$ cat src/rtl/bp_fpga_host_pkg.sv
// Shared FPGA-host NBF definitions: packet layout, opcodes and size helpers.
// Used by the TX arbiter, the round-robin arbiter and the RX deserializer.
package bp_fpga_host_pkg;

  localparam int unsigned nbf_opcode_width_gp = 8;
  localparam int unsigned nbf_addr_width_gp   = 40;
  localparam int unsigned nbf_data_width_gp   = 64;

  // NBF packet layout for a given address width; opcode sits at the LSB
  `define BP_FPGA_HOST_NBF_DECLARE(addr_w) \
    typedef struct packed { \
      logic [63:0]       data; \
      logic [addr_w-1:0] addr; \
      logic [7:0]        opcode; \
    } bp_fpga_host_nbf_s

  // Default-width packet
  typedef struct packed {
    logic [nbf_data_width_gp-1:0]   data;
    logic [nbf_addr_width_gp-1:0]   addr;
    logic [nbf_opcode_width_gp-1:0] opcode;
  } bp_fpga_host_nbf_default_s;

  typedef enum logic [7:0] {
    e_nbf_write_4  = 8'h02,
    e_nbf_write_8  = 8'h03,
    e_nbf_read_4   = 8'h12,
    e_nbf_read_8   = 8'h13,
    e_nbf_putch    = 8'h80,
    e_nbf_fence    = 8'hFE,
    e_nbf_finish   = 8'hFF
  } bp_fpga_host_nbf_opcode_e;

  // Whole bytes in one serialized NBF packet
  function automatic int unsigned nbf_pkt_bytes(input int unsigned op_w,
                                                input int unsigned addr_w,
                                                input int unsigned data_w);
    return (op_w + addr_w + data_w) / 8;
  endfunction

  // Index width that stays at least one bit for a single element
  function automatic int unsigned id_width(input int unsigned n);
    return (n > 1) ? $clog2(n) : 1;
  endfunction

endpackage

$ cat src/rtl/bp_fpga_host_rr_arb.sv
// Combinational round-robin arbiter: first requester at or after ptr_i wins.
// Ports: req_i (requests), ptr_i (current priority pointer), grant_o (one-hot),
//        id_o (winner index), v_o (any request), ptr_next_o (winner+1 mod els_p).
module bp_fpga_host_rr_arb
  import bp_fpga_host_pkg::*;
#(
  parameter  int unsigned els_p   = 2,
  localparam int unsigned id_w_lp = id_width(els_p)
) (
  input  logic [els_p-1:0]   req_i,
  input  logic [id_w_lp-1:0] ptr_i,
  output logic [els_p-1:0]   grant_o,
  output logic [id_w_lp-1:0] id_o,
  output logic               v_o,
  output logic [id_w_lp-1:0] ptr_next_o
);

  logic [id_w_lp-1:0]              w_dist [els_p];
  logic [id_w_lp-1:0][els_p-1:0]   w_idbits;

  // Distance of each source from the pointer; nearest requester wins
  for (genvar k = 0; k < els_p; k++) begin : g_src
    logic [els_p-1:0] w_closer;
    assign w_dist[k] = id_w_lp'((32'(k) + els_p - 32'(ptr_i)) % els_p);
    for (genvar j = 0; j < els_p; j++) begin : g_cmp
      assign w_closer[j] = req_i[j] && (w_dist[j] < w_dist[k]);
    end
    assign grant_o[k] = req_i[k] && !(|w_closer);
  end

  // One-hot to index encode
  for (genvar b = 0; b < id_w_lp; b++) begin : g_idb
    for (genvar k = 0; k < els_p; k++) begin : g_src
      assign w_idbits[b][k] = grant_o[k] && (((k >> b) % 2) == 1);
    end
    assign id_o[b] = |w_idbits[b];
  end

  assign v_o        = |req_i;
  assign ptr_next_o = (32'(id_o) == els_p - 1) ? '0 : id_o + 1'b1;

endmodule

$ cat src/rtl/bp_fpga_host_tx_arbiter.sv
// Grants whole NBF packets round-robin and serializes them LSB byte first.
// Ports: clk_i/reset_i (async active-high), pkt_i/pkt_v_i/pkt_yumi_o (packet
//        sources, valid->yumi), byte_o/byte_v_o/byte_ready_and_i (UART TX),
//        grant_id_o (source being sent), busy_o (high while sending).
module bp_fpga_host_tx_arbiter
  import bp_fpga_host_pkg::*;
#(
  parameter  int unsigned els_p              = 2,
  parameter  int unsigned nbf_addr_width_p   = 40,
  parameter  int unsigned nbf_data_width_p   = 64,
  parameter  int unsigned nbf_opcode_width_p = 8,
  localparam int unsigned pkt_bytes_lp = nbf_pkt_bytes(nbf_opcode_width_p,
                                                       nbf_addr_width_p,
                                                       nbf_data_width_p),
  localparam int unsigned pkt_w_lp     = 8 * pkt_bytes_lp,
  localparam int unsigned id_w_lp      = id_width(els_p),
  localparam int unsigned cnt_w_lp     = (pkt_bytes_lp > 1) ? $clog2(pkt_bytes_lp) : 1
) (
  input  logic                      clk_i,
  input  logic                      reset_i,
  input  logic [els_p*pkt_w_lp-1:0] pkt_i,
  input  logic [els_p-1:0]          pkt_v_i,
  output logic [els_p-1:0]          pkt_yumi_o,
  output logic [7:0]                byte_o,
  output logic                      byte_v_o,
  input  logic                      byte_ready_and_i,
  output logic [id_w_lp-1:0]        grant_id_o,
  output logic                      busy_o
);

  typedef enum logic {e_idle, e_send} state_e;

  state_e              r_state, w_state_n;
  logic [id_w_lp-1:0]  r_ptr, w_ptr_n;
  logic [id_w_lp-1:0]  r_grant_id, w_grant_id_n;
  logic [cnt_w_lp-1:0] r_cnt, w_cnt_n;
  logic [pkt_w_lp-1:0] r_shift, w_shift_n;
  logic [pkt_w_lp-1:0] w_pkt_sel;
  logic [els_p-1:0]    w_arb_grant;
  logic [id_w_lp-1:0]  w_arb_id, w_arb_ptr_next;
  logic                w_arb_v;

  bp_fpga_host_rr_arb #(.els_p(els_p)) u_rr_arb (
    .req_i      (pkt_v_i),
    .ptr_i      (r_ptr),
    .grant_o    (w_arb_grant),
    .id_o       (w_arb_id),
    .v_o        (w_arb_v),
    .ptr_next_o (w_arb_ptr_next)
  );

  // AND-OR select of the granted source's packet
  for (genvar b = 0; b < pkt_w_lp; b++) begin : g_bit
    logic [els_p-1:0] w_col;
    for (genvar k = 0; k < els_p; k++) begin : g_src
      assign w_col[k] = pkt_i[k*pkt_w_lp + b] & w_arb_grant[k];
    end
    assign w_pkt_sel[b] = |w_col;
  end

  // State and datapath registers
  always_ff @(posedge clk_i or posedge reset_i) begin
    if (reset_i) begin
      r_state    <= e_idle;
      r_ptr      <= '0;
      r_grant_id <= '0;
      r_cnt      <= '0;
      r_shift    <= '0;
    end else begin
      r_state    <= w_state_n;
      r_ptr      <= w_ptr_n;
      r_grant_id <= w_grant_id_n;
      r_cnt      <= w_cnt_n;
      r_shift    <= w_shift_n;
    end
  end

  // Next state and outputs; yumi is combinational on pkt_v_i in IDLE only
  always_comb begin
    w_state_n    = r_state;
    w_ptr_n      = r_ptr;
    w_grant_id_n = r_grant_id;
    w_cnt_n      = r_cnt;
    w_shift_n    = r_shift;
    pkt_yumi_o   = '0;
    byte_v_o     = 1'b0;
    busy_o       = 1'b0;
    unique case (r_state)
      e_idle: begin
        if (w_arb_v && !reset_i) begin
          pkt_yumi_o   = w_arb_grant;
          w_shift_n    = w_pkt_sel;
          w_grant_id_n = w_arb_id;
          w_cnt_n      = '0;
          w_ptr_n      = w_arb_ptr_next;
          w_state_n    = e_send;
        end
      end
      e_send: begin
        byte_v_o = 1'b1;
        busy_o   = 1'b1;
        if (byte_ready_and_i) begin
          w_shift_n = r_shift >> 8;
          w_cnt_n   = r_cnt + 1'b1;
          if (r_cnt == cnt_w_lp'(pkt_bytes_lp - 1)) begin
            w_state_n = e_idle;
          end
        end
      end
      default: w_state_n = e_idle;
    endcase
  end

  assign byte_o     = r_shift[7:0];
  assign grant_id_o = r_grant_id;

endmodule
$ cat config.mk
export PLATFORM = ihp-sg13g2
export DESIGN_NAME = bp_fpga_host_tx_arbiter
export DESIGN_NICKNAME = d
export VERILOG_FILES = /design/src/rtl/bp_fpga_host_pkg.sv /design/src/rtl/bp_fpga_host_rr_arb.sv /design/src/rtl/bp_fpga_host_tx_arbiter.sv
export SDC_FILE = /design/constraint.sdc
export NUM_CORES = 1
export LEC_CHECK = 0
export ABC_CLOCK_PERIOD_IN_PS = 3520
export BUFFER_PORTS_ARGS = -buffer_cell sg13g2_buf_4
export CORE_MARGIN = 24
export CORE_UTILIZATION = 30
export CTS_CLUSTER_DIAMETER = 200
export CTS_CLUSTER_SIZE = 6
export DETAILED_ROUTE_END_ITERATION = 8
export PLACE_DENSITY = 0.51
export REMOVE_ABC_BUFFERS = 1
export SLEW_MARGIN = 20
export SYNTH_ARGS = -nofsm -noshare
export SYNTH_HDL_FRONTEND = slang
export SYNTH_SLANG_ARGS = --single-unit
$ cat constraint.sdc
create_clock -name clk_i -period 3.52 [get_ports clk_i]
set_input_delay 0.176 -clock clk_i [delete_from_list [all_inputs] [get_ports clk_i]]
set_output_delay 0.176 -clock clk_i [all_outputs]
set_load 0.005 [all_outputs]
* Yosys cells after proc, flatten, opt, wreduce, memory -nomap -nowiden
Cells that the tools add are included.
Cells by class: add/subtract/negate cells 4, muxes and demuxes 14, order comparisons 4, reduce and logical (&&, ||, !) cells 127, bitwise logic cells 225, equal/unequal tests 3
Operators with widths (count):
- $reduce_or A2 Y1 | 115
- $and A1 B1 Y1 | 224
- $mux W112 | 2
- $pmux W112 S2 | 1
- $mux W4 | 2
- $pmux W4 S2 | 1
- $logic_and A1 B1 Y1 | 7
- $mux W1 | 5
- $add A4 B1 Y4 const B | 1
- $eq A4 B4 Y1 const B | 1
- $lt A1 B1 Y1 | 4
- $mux W2 | 2
- $ne A2 B2 Y1 const B | 2
- $reduce_and A2 Y1 | 2
- $logic_not A1 Y1 | 3
- $pmux W1 S2 | 1
- $sub A1 B1 Y1 const A | 2
- $add A1 B1 Y1 const B | 1
- $not A1 Y1 | 1
Word-level totals: bits in registers 119, input port bits 229, output and inout bits 13

* Depth between registers and ports, before layout
Gate-level depths: netlist (run 1).
word-level depth 10, depth in mapped cells 8, depth with buffers taken out 4

* Modules after synthesis
Synthesis (run 1) repeated with hierarchy kept, for this count alone.
Unflattened totals: cells, all modules 1056, area total of the unflattened synthesis 15320.2 um^2
Modules (own cells, without submodules):
- bp_fpga_host_tx_arbiter | area an instance 15263.9 um^2, instances 1, cells an instance 1049
- bp_fpga_host_rr_arb | area an instance 56.2 um^2, instances 1, cells an instance 7

* Least setup slack after synthesis (run 1)
No wires, ideal clock.
kind flip-flop to flip-flop, from reg r_state, to reg r_shift[48], data arrival time 844 ps, period minus slack after synthesis 967 ps, path buffers 3, setup slack 2553 ps, stages on the path, launching flop included 8, cell sequence dfrbpq_1 -> or2_1 -> o21ai_1 -> buf_8 -> buf_16 -> buf_8 -> o21ai_1 -> a21oi_1
On the way: word-level cells in the longest chain between the ends 3, elaborated cells on any way between the ends 5, classes of those cells eq/ne (2); mux (1); bitwise (1); reduce/logical (1)
RTL lines:
- from (decl) | line bp_fpga_host_tx_arbiter.sv:33 | state_e r_state, w_state_n;
- from (signal assigned) | line bp_fpga_host_tx_arbiter.sv:64 | r_state <= e_idle;
- from (signal assigned) | line bp_fpga_host_tx_arbiter.sv:70 | r_state <= w_state_n;
- $not A1 Y1 (no source line)
- $ne A2 B2 Y1 (no source line)
- $reduce_and A2 Y1 (no source line)
- to (signal assigned) | line bp_fpga_host_tx_arbiter.sv:74 | r_shift <= w_shift_n;
- to (decl) | line bp_fpga_host_tx_arbiter.sv:37 | logic [pkt_w_lp-1:0] r_shift, w_shift_n;
Parallel ways exist; a longest one is shown, timed or not. A chain may end at the register's enable or synchronous reset.

* Final worst setup path (run 1)
from reg r_ptr, to reg r_shift[64]
On the way: word-level cells in the longest chain between the ends 10, elaborated cells on any way between the ends 21, classes of those cells add/sub (2); order compare (4); mux (2); bitwise (2); reduce/logical (11)
RTL lines:
- from (decl) | line bp_fpga_host_tx_arbiter.sv:34 | logic [id_w_lp-1:0] r_ptr, w_ptr_n;
- from (signal assigned) | line bp_fpga_host_tx_arbiter.sv:71 | r_ptr <= w_ptr_n;
- $sub A1 B1 Y1 | line bp_fpga_host_rr_arb.sv:24 | assign w_dist[k] = id_w_lp'((32'(k) + els_p - 32'(ptr_i)) % els_p);
- $lt A1 B1 Y1 | line bp_fpga_host_rr_arb.sv:26 | assign w_closer[j] = req_i[j] && (w_dist[j] < w_dist[k]);
- $logic_and A1 B1 Y1 | line bp_fpga_host_rr_arb.sv:26
- $reduce_or A2 Y1 | line bp_fpga_host_rr_arb.sv:28 | assign grant_o[k] = req_i[k] && !(|w_closer);
- $logic_not A1 Y1 | line bp_fpga_host_rr_arb.sv:28
- $logic_and A1 B1 Y1 | line bp_fpga_host_rr_arb.sv:28
- $and A1 B1 Y1 | line bp_fpga_host_tx_arbiter.sv:56 | assign w_col[k] = pkt_i[k*pkt_w_lp + b] & w_arb_grant[k];
- $reduce_or A2 Y1 (*) | line bp_fpga_host_tx_arbiter.sv:58 | assign w_pkt_sel[b] = |w_col;
- $mux W112 (*) | line bp_fpga_host_tx_arbiter.sv:90 | if (w_arb_v && !reset_i) begin
- $pmux W112 S2 (*) | line bp_fpga_host_tx_arbiter.sv:88 | unique case (r_state)
Every way passes the cells marked *; elsewhere a longest branch is shown, timed or not. The select of a mux whose other input is x is not followed.

==> flow_summary.ini, run 1 <==
[worst_setup_path]
cp_slowest_stage_delay_ns = 0.30
cp-start-kind = flip-flop
cp_cell_sequence = and2_1, nor2_1, buf_1, buf_1, buf_1, buf_1, a22oi_1, a21oi_1
slowest_stage = nor2_1
crit_path_max_fanout = 8
cp.required_ns = 3.76
worst-endpoint-arrival_ns = 1.96
worst_path_most_repeated_cell = buf_1
endpoint_kind = flip-flop
critical_path_class = reg -> reg

[global_routing]
grt_max_degree = 17
antenna_found_initial = 0
grt_pass1_vias = 6958
grt_pass1_wl_um = 49800
grt_use_total = 0.0713
grt_overflow_total = 0

[route]
wl_per_cell_um = 31.9
metal4_wirelength_um = 48
wl_metal2_um = 16700
metal3_length_um = 15800
drt-initial-drc-count = 232
drt_pass1_iterations = 4
drc = 0
vias = 6108
via_per_inst = 5.99
ant_nets = 0
wirelength_um = 32600

[sta]
fin_worst_skew_ns = 0.00420
grt_setup_unrepaired = no
fmax_mhz = 579
setup_violations = 0
worst_pin_slew_ns = 0.374
hold_violations = 0
relSlewSlack = 0.851
worst_slack_ns = 1.79
drv_fanout = 1
timing.final.crit_share = 0.490
finalCriticalPeriod_ns = 1.73
final_max_slew_viol_count = 0

[clocking]
clkSlewWorstSetupHoldPaths_ns = 0.02
cts_setup_buffers = 0
cts_root_buf = buf_8
cts_resized = 0
cts_buffers = 49
clk_latency_ns = 0.36
hold_buffers = 2
tritoncts = done
htree_num_levels = 5
clock_path_buffers = 3
clock_sinks = 119

[finish]
finalNetCount = 1242
fill_cells = 2313
seq_area_um2 = 5830
final_cell_mix = buf_4, buf_1, o21ai_1, dfrbpq_1, a22oi_1
num_antenna_cells = 0
drive_gt1_frac = 0.285
final_common_cell = buf_4
fin_cells = 1020
multiInputGateArea_um2 = 4790
syn_to_final_growth_pct = 42.7
design_area_um2 = 16700

[placed_design]
numPlacedInstances = 960
gp_congestion = 0.559
place_area_um2 = 15100
numPortBuffers = 241
place_ws_ns = 1.64
dp_hpwl_um = 26400

[pwr]
p_per_area_nw_per_um2 = 357
ir_drop_mv = 8.31
p_total_mw = 5.95
leakagePower_nw = 1460

[floorplan]
rows = 51
initial_core_util = 0.308
core_um2 = 37900
die_w_um = 245
die_area_um2 = 60100
die_y_um = 245
pin_count = 242
taps = 0

[synth]
syn-instance-count = 680
yosysWarnings = 1
synth_seq_area_share = 0.500
synth_area_um2 = 11700
synth.avg_cell_area_um2 = 17.2
synthDistinctLibCells = 22
ys_ff_latch = 119

[hold_path]
hold_path_class = in -> reg

[run_status]
violations = max-fanout violations
outcome = finished with violations

[flow_run]
cap_violations = 0
[kinds of logic after synthesis]
kind of cell / Yosys count / share of synthesized area
compound gates: 340 / 0.282
simple gates: 126 / 0.128
buf+inv: 95 / 0.0901
flops: 119 / 0.500
[metrics by stage]
| step | TNS [ns] | util | hold WS (ns) |
|---|---|---|---|
| after floorplan | -97.41 | - | 0.277 |
| after global placement | 0 | 0.397 | 0.292 |
| after detailed placement | 0 | 0.397 | 0.297 |
| after CTS | 0 | 0.439 | 0.00176 |
| after global routing | 0 | 0.439 | 0.00260 |
| final | 0 | 0.439 | 0.0171 |
[layout make-up]
cell class                      count  share of cell area
Clock buffer                       49              0.0903
Clock inverter                      9             0.00294
Inverter                           11             0.00360
Multi-Input combinational cell    466               0.287
Sequential cell                   119               0.350
Timing Repair Buffer              366               0.266
[power by group]
| part | internal, mW | switching, mW |
|---|---|---|
| sequential | 2.57 | 0.181 |
| clock | 1.35 | 0.538 |
| combinational | 0.645 | 0.654 |
| total | 4.57 | 1.37 |
[worst max-delay path: cells and delay by family (launching register included)]
family                 cells  cell delay (ns)
DFF                        1             0.18
AOI/OAI and AO/OA          2             0.24
buffers and inverters      4             0.79
and+or+nand+nor            2             0.39
[synthesized netlist by cell type]
master / instances / area, um2
o21ai_1: 119 / 1080
nor2b_1: 1 / 9.07
nand2_1: 5 / 36.3
dfrbpq_1: 119 / 5830
buf_1: 37 / 269
buf_2: 25 / 227
and3_1: 1 / 12.7
inv_1: 11 / 59.9
or3_1: 2 / 25.4
a22oi_1: 113 / 1230
buf_16: 1 / 45.4
or2_1: 2 / 18.1
nand2b_1: 2 / 18.1
buf_8: 16 / 377
nor2_1: 4 / 29.0
buf_4: 5 / 72.6
a21oi_1: 107 / 971
nand3b_1: 96 / 1220
nor3_2: 1 / 16.3
nand3_1: 10 / 90.7
a21o_1: 1 / 12.7
and2_1: 2 / 18.1
[per-layer routing]
layer,track usage,part of all wire,up-vias
Metal5,0,0,-
Metal4,0,0.0015,0
Metal3,0.125,0.49,22
Metal2,0.164,0.51,2758
Metal1,-,-,3328
[final timing paths]
path                              start           end  slack [ns]  cells after the start
setup reg to reg                  r_ptr   r_shift[64]        1.79                      8
hold reg to reg            r_shift[107]  r_shift[107]        0.30                      2
setup / recovery                  r_ptr   r_shift[64]        1.79                      8
min in group asynchronous       reset_i      r_cnt[3]        0.10                      2
hold / removal               pkt_i[106]  r_shift[106]        0.02                      3
max in group asynchronous       reset_i   r_shift[30]        2.41                      6
[registers in the layout (all words and copies together) (netlist names)]
| signal | count |
|---|---|
| grant_id_o | 1 |
| r_shift | 112 |
| r_state | 1 |
| r_cnt | 4 |
| r_ptr | 1 |
(Power assumes the default switching activity.)
==> inputs of run 2 (changes only) <==
Settings changed: ABC_CLOCK_PERIOD_IN_PS 3520 to 1600.
Clock period 3.52 ns to 1.6 ns, I/O delays scaled along.
==> run 2 against run 1 <==
Sequential share of layout area decreased by 6.6 points. The run ends with negative hold slack, max-fanout violations unresolved. Combinational power rose to 2.9 times the previous value. Clock skew fell by 0.00060 ns. Highest routed layer is now Metal5. Routed wire length is 11% higher.
==> flow_summary.ini, run 2 (same netlist as run 1, synthesis figures left out) <==
[worst_setup_path]
cp.required_ns = 1.83
worst-endpoint-arrival_ns = 1.73
critPathBufInv = 3
slowest_stage = dlygate4sd3_1
critical_path_class = reg -> reg
endpoint_kind = flip-flop
crit_family = buffers and inverters
crit_path_max_fanout = 8
cp_cell_sequence = buf_1, nor2_1, and3_2, buf_2, a22oi_1, dlygate4sd3_1, o21ai_1
cp-start-kind = flip-flop
cp_slowest_stage_delay_ns = 0.40

[global_routing]
grt_use_total = 0.0786
antenna_found_initial = 0
grt_overflow_total = 0
grt_max_degree = 17
grt_pass1_wl_um = 55600
grt_pass1_vias = 7866

[floorplan]
rows = 51
die_w_um = 245
pin_count = 242
initial_core_util = 0.308
die_area_um2 = 60100
core_um2 = 37900
taps = 0
die_y_um = 245

[route]
drc = 0
drt-initial-drc-count = 270
via_per_inst = 5.65
drt_pass1_iterations = 4
wl_per_cell_um = 29.0
vias = 7065
ant_nets = 0
wirelength_um = 36300

[clocking]
htree_num_levels = 5
clock_sinks = 119
clock_path_buffers = 3
cts_buffers = 49
clk_latency_ns = 0.36
clkSlewWorstSetupHoldPaths_ns = 0.02
cts_root_buf = buf_8
tritoncts = done

[finish]
fin_cells = 1251
finalNetCount = 1473
syn_to_final_growth_pct = 75.7
drive_gt1_frac = 0.269
num_antenna_cells = 0
design_area_um2 = 20500
reg_top3 = r_shift: 112 flops, r_cnt: 4 flops
final_cell_mix = buf_4, dlygate4sd3_1, o21ai_1, dfrbpq_1, a22oi_1
fill_cells = 2046
final_common_cell = buf_4
largest_reg_flops = 112
top_register = r_shift

[sta]
finalCriticalPeriod_ns = 1.50
relSlewSlack = 0.886
holdWs_ns = -0.0101
worst_pin_slew_ns = 0.287
fin_worst_skew_ns = 0.00360
setup_violations = 0
fmax_mhz = 665
timing.final.crit_share = 0.939
drv_fanout = 1
grt_setup_unrepaired = yes
hold_violations = 1
final_max_slew_viol_count = 0

[pwr]
p_per_area_nw_per_um2 = 681
leakagePower_nw = 1310
p_total_mw = 14.0
ir_drop_mv = 26.6

[placed_design]
place_area_um2 = 15300
gp_congestion = 0.570
numPlacedInstances = 974
dp_hpwl_um = 26800
numPortBuffers = 241

[flow_run]
cap_violations = 0

[run_status]
violations = negative hold slack, max-fanout violations
outcome = finished with violations

[hold_path]
hold_path_class = in -> reg
==> run 2: cell types whose count changed in the layout (fill, tap and decap cells not counted), moves of 2 or more <==
cell,before,now
dlygate4sd3_1,2,219
buf_8,33,39
nor2_2,0,2
buf_1,123,94
nor2_1,4,2
buf_4,241,247
buf_2,0,31
==> run 2: through the flow <==
| step | hold slack [ns] | util | TNS, ns | setup WS (ns) |
|---|---|---|---|---|
| 6_report | -0.0101 | 0.540 | 0 | 0.0971 |
| 5_1_grt | 0.00588 | 0.540 | -0.00495 | -0.00495 |
| 4_1_cts | -0.0826 | 0.534 | 0 | 0.00588 |
| 3_3_place_gp | 0.282 | 0.404 | 0 | 0.365 |
| 3_5_place_dp | 0.287 | 0.404 | 0 | 0.318 |
| 2_1_floorplan | 0.209 | - | -403.60 | -2.80 |
==> run 2: metal layers <==
metal   share of wire  routed length [um]  up-vias  track usage
Metal2           0.54               19400     3215        0.187
Metal1              -                   -     3797            -
Metal3           0.46               16600       51        0.132
Metal4         0.0081                 294        2     0.000637
Metal5       0.000028                   1        -            0
==> run 2: path summary, 6_finish.rpt <==
check / slack, ns / to / cells past startpoint / startpoint
worst max-delay path: 0.1 / r_shift[108] / 7 / r_state
worst max register to register: 0.1 / r_shift[108] / 7 / r_state
worst min register to register: 0.30 / r_ptr / 2 / r_ptr
worst min-delay path: -0.01 / r_shift[54] / 3 / pkt_i[166]
max in group asynchronous: 0.95 / r_shift[95] / 4 / reset_i
min in group asynchronous: 0.11 / r_shift[83] / 2 / reset_i
==> run 2: repair_timing <==
item	in CTS	in global routing
hold buffers	208	11
hold endpoints to repair	113	11
setup buffers	0	0
gates resized for setup	0	24
setup endpoints to repair	0	56
==> run 2: power by group <==
part | internal, mW | switching, mW
clock | 2.97 | 1.20
combinational | 2.15 | 1.55
sequential | 5.66 | 0.405
total | 10.8 | 3.16
==> run 2: area by class of cell <==
cell class              instances  area [um2]  share of cell area
clock buffers                  49        1500              0.0734
clock inverters                 9        49.0             0.00239
inverters                      11        59.9             0.00292
multi-input cells             466        4790               0.234
flip-flops and latches        119        5830               0.284
repair buffers                597        8270               0.403
==> run 2: tightest hold or removal path, cell delays in order <==
cell and delay [ns]:
buf_4 0.06, a22oi_1 0.09, a21oi_1 0.08
==> inputs of run 3 (changes only) <==
Settings changed: PLACE_DENSITY 0.51 to not set.
==> run 3 against run 2 <==
The flow still finishes with violations (negative hold slack, max-fanout violations). Clock skew about the same. Combinational power is 2% lower. Clock-buffer cell count unchanged. Non-clock buffer count rose by 4. Core utilization down 0.20 points. Routed wire length grew 2.8%. Fmax fell by 0.48%. Die area stayed put. Critical path type unchanged. Critical endpoint is now r_shift[68]. Largest cell class unchanged. Highest routed layer is now Metal4.
==> flow_summary.ini, run 3 (same netlist as run 1, synthesis figures left out) <==
[run_status]
outcome = finished with violations
violations = negative hold slack, max-fanout violations

[global_routing]
grt_overflow_total = 0
grt_use_total = 0.0808
grt_pass1_vias = 7818
grt_pass1_wl_um = 56600
antenna_found_initial = 0
grt_max_degree = 17

[finish]
multiInputGateArea_um2 = 4790
seq_area_um2 = 5830
top_register = r_shift
largest_reg_flops = 112
num_antenna_cells = 0
syn_to_final_growth_pct = 75.1
utilization = 0.538
finalNetCount = 1477
final_common_cell = buf_4
final_cell_mix = buf_4, dlygate4sd3_1, o21ai_1, dfrbpq_1, buf_1
design_area_um2 = 20400
fill_cells = 1999
reg_top3 = r_shift: 112 flops, r_cnt: 4 flops
drive_gt1_frac = 0.256

[floorplan]
initial_core_util = 0.308
die_w_um = 245
die_y_um = 245
pin_count = 242
taps = 0
rows = 51
die_area_um2 = 60100
core_um2 = 37900

[hold_path]
holdPathStages = 3
hold_path_class = in -> reg

[clocking]
clock_path_buffers = 3
htree_num_levels = 5
clkSlewWorstSetupHoldPaths_ns = 0.02
cts_buffers = 49
clk_latency_ns = 0.36
cts_root_buf = buf_8
clock_sinks = 119
tritoncts = done

[sta]
fin_worst_skew_ns = 0.00397
worst_pin_slew_ns = 0.253
fmax_mhz = 662
timing.final.crit_share = 0.944
relSlewSlack = 0.899
grt_setup_unrepaired = no
finalCriticalPeriod_ns = 1.51
hold_violations = 2
setup_violations = 0
final_max_slew_viol_count = 0
worst_slack_ns = 0.0898
drv_fanout = 1
holdWs_ns = -0.00270

[pwr]
leakagePower_nw = 1330
ir_drop_mv = 10.9
p_per_area_nw_per_um2 = 679

[worst_setup_path]
worst-endpoint-arrival_ns = 1.75
slowest_stage = dlygate4sd3_1
regToRegStartpoint = r_state
cp_cell_sequence = or2_1, nor2_1, buf_8, buf_1, buf_1, a21oi_1, dlygate4sd3_1
reg2reg_depth = 7
cp-start-kind = flip-flop
endpoint_kind = flip-flop
worst_path_most_repeated_cell = buf_1
reg2reg_to = r_shift[68]
crit_family = buffers and inverters
crit_cells = 7
critPathBufInv = 4
setup.reg_to_reg.worst_slack_ns = 0.09
crit_end = r_shift[68]
cp.required_ns = 1.84
cp_slowest_stage_delay_ns = 0.40
critical_path_class = reg -> reg
crit_path_max_fanout = 8
startpoint = r_state

[placed_design]
gp_congestion = 0.587
numPortBuffers = 241
place_ws_ns = 0.280
place_area_um2 = 15300
dp_hpwl_um = 26900

[route]
drc = 0
drt_pass1_iterations = 4
metal4_wirelength_um = 789
wirelength_um = 37300
vias = 7307
drt-initial-drc-count = 271
wl_metal2_um = 19700
wl_per_cell_um = 29.7
via_per_inst = 5.82
ant_nets = 0
metal3_length_um = 16900

[flow_run]
cap_violations = 0
[run 3: per-layer routing]
| metal | track usage | share of wire |
|---|---|---|
| Metal5 | 0 | 0 |
| Metal4 | 0.000779 | 0.021 |
| Metal3 | 0.132 | 0.45 |
| Metal2 | 0.197 | 0.53 |
[run 3: metrics by stage]
step	hold WS [ns]	std cells	TNS [ns]	total power, mW
2_1_floorplan	0.209	596	-403.60	7.84
4_1_cts	-0.0508	1248	0	13.8
3_5_place_dp	0.290	981	0	9.06
6_report	-0.00270	1255	0	13.9
5_1_grt	0.000878	1255	0	14.5
3_3_place_gp	0.293	980	0	9.00
[run 3: layout make-up]
type | instances | share of cell area
timing repair buffer | 601 | 0.401
sequential | 119 | 0.285
multi-input combinational | 466 | 0.235
inverter | 11 | 0.00293
clock inverter | 9 | 0.00240
clock buffer | 49 | 0.0736
[run 3: power breakdown]
group          internal (mW)  switching [mW]
registers               5.66           0.428
clock network           2.97            1.18
logic                   2.06            1.58
[run 3: worst min path at each step]
stage / start / to
global placement: pkt_i[134] / r_shift[22]
detailed placement: pkt_i[105] / r_shift[105]
floorplan: pkt_i[104] / r_shift[104]
finish: pkt_i[44] / r_shift[44]
global route: pkt_i[44] / r_shift[44]
CTS: pkt_i[5] / r_shift[5]
[run 3: what timing repair did]
action                                  CTS  global route
endpoints found under the setup margin    0            60
gates resized for setup                   0            18
hold endpoints to repair                110             5
setup buffers                             0             1
hold buffers                            209             6
[run 3: worst register-to-register path, stage delays in order (launching register included)]
cell	delay, ns
dfrbpq_1	0.22
or2_1	0.16
nor2_1	0.13
buf_8	0.12
buf_1	0.10
buf_1	0.17
a21oi_1	0.10
dlygate4sd3_1	0.40
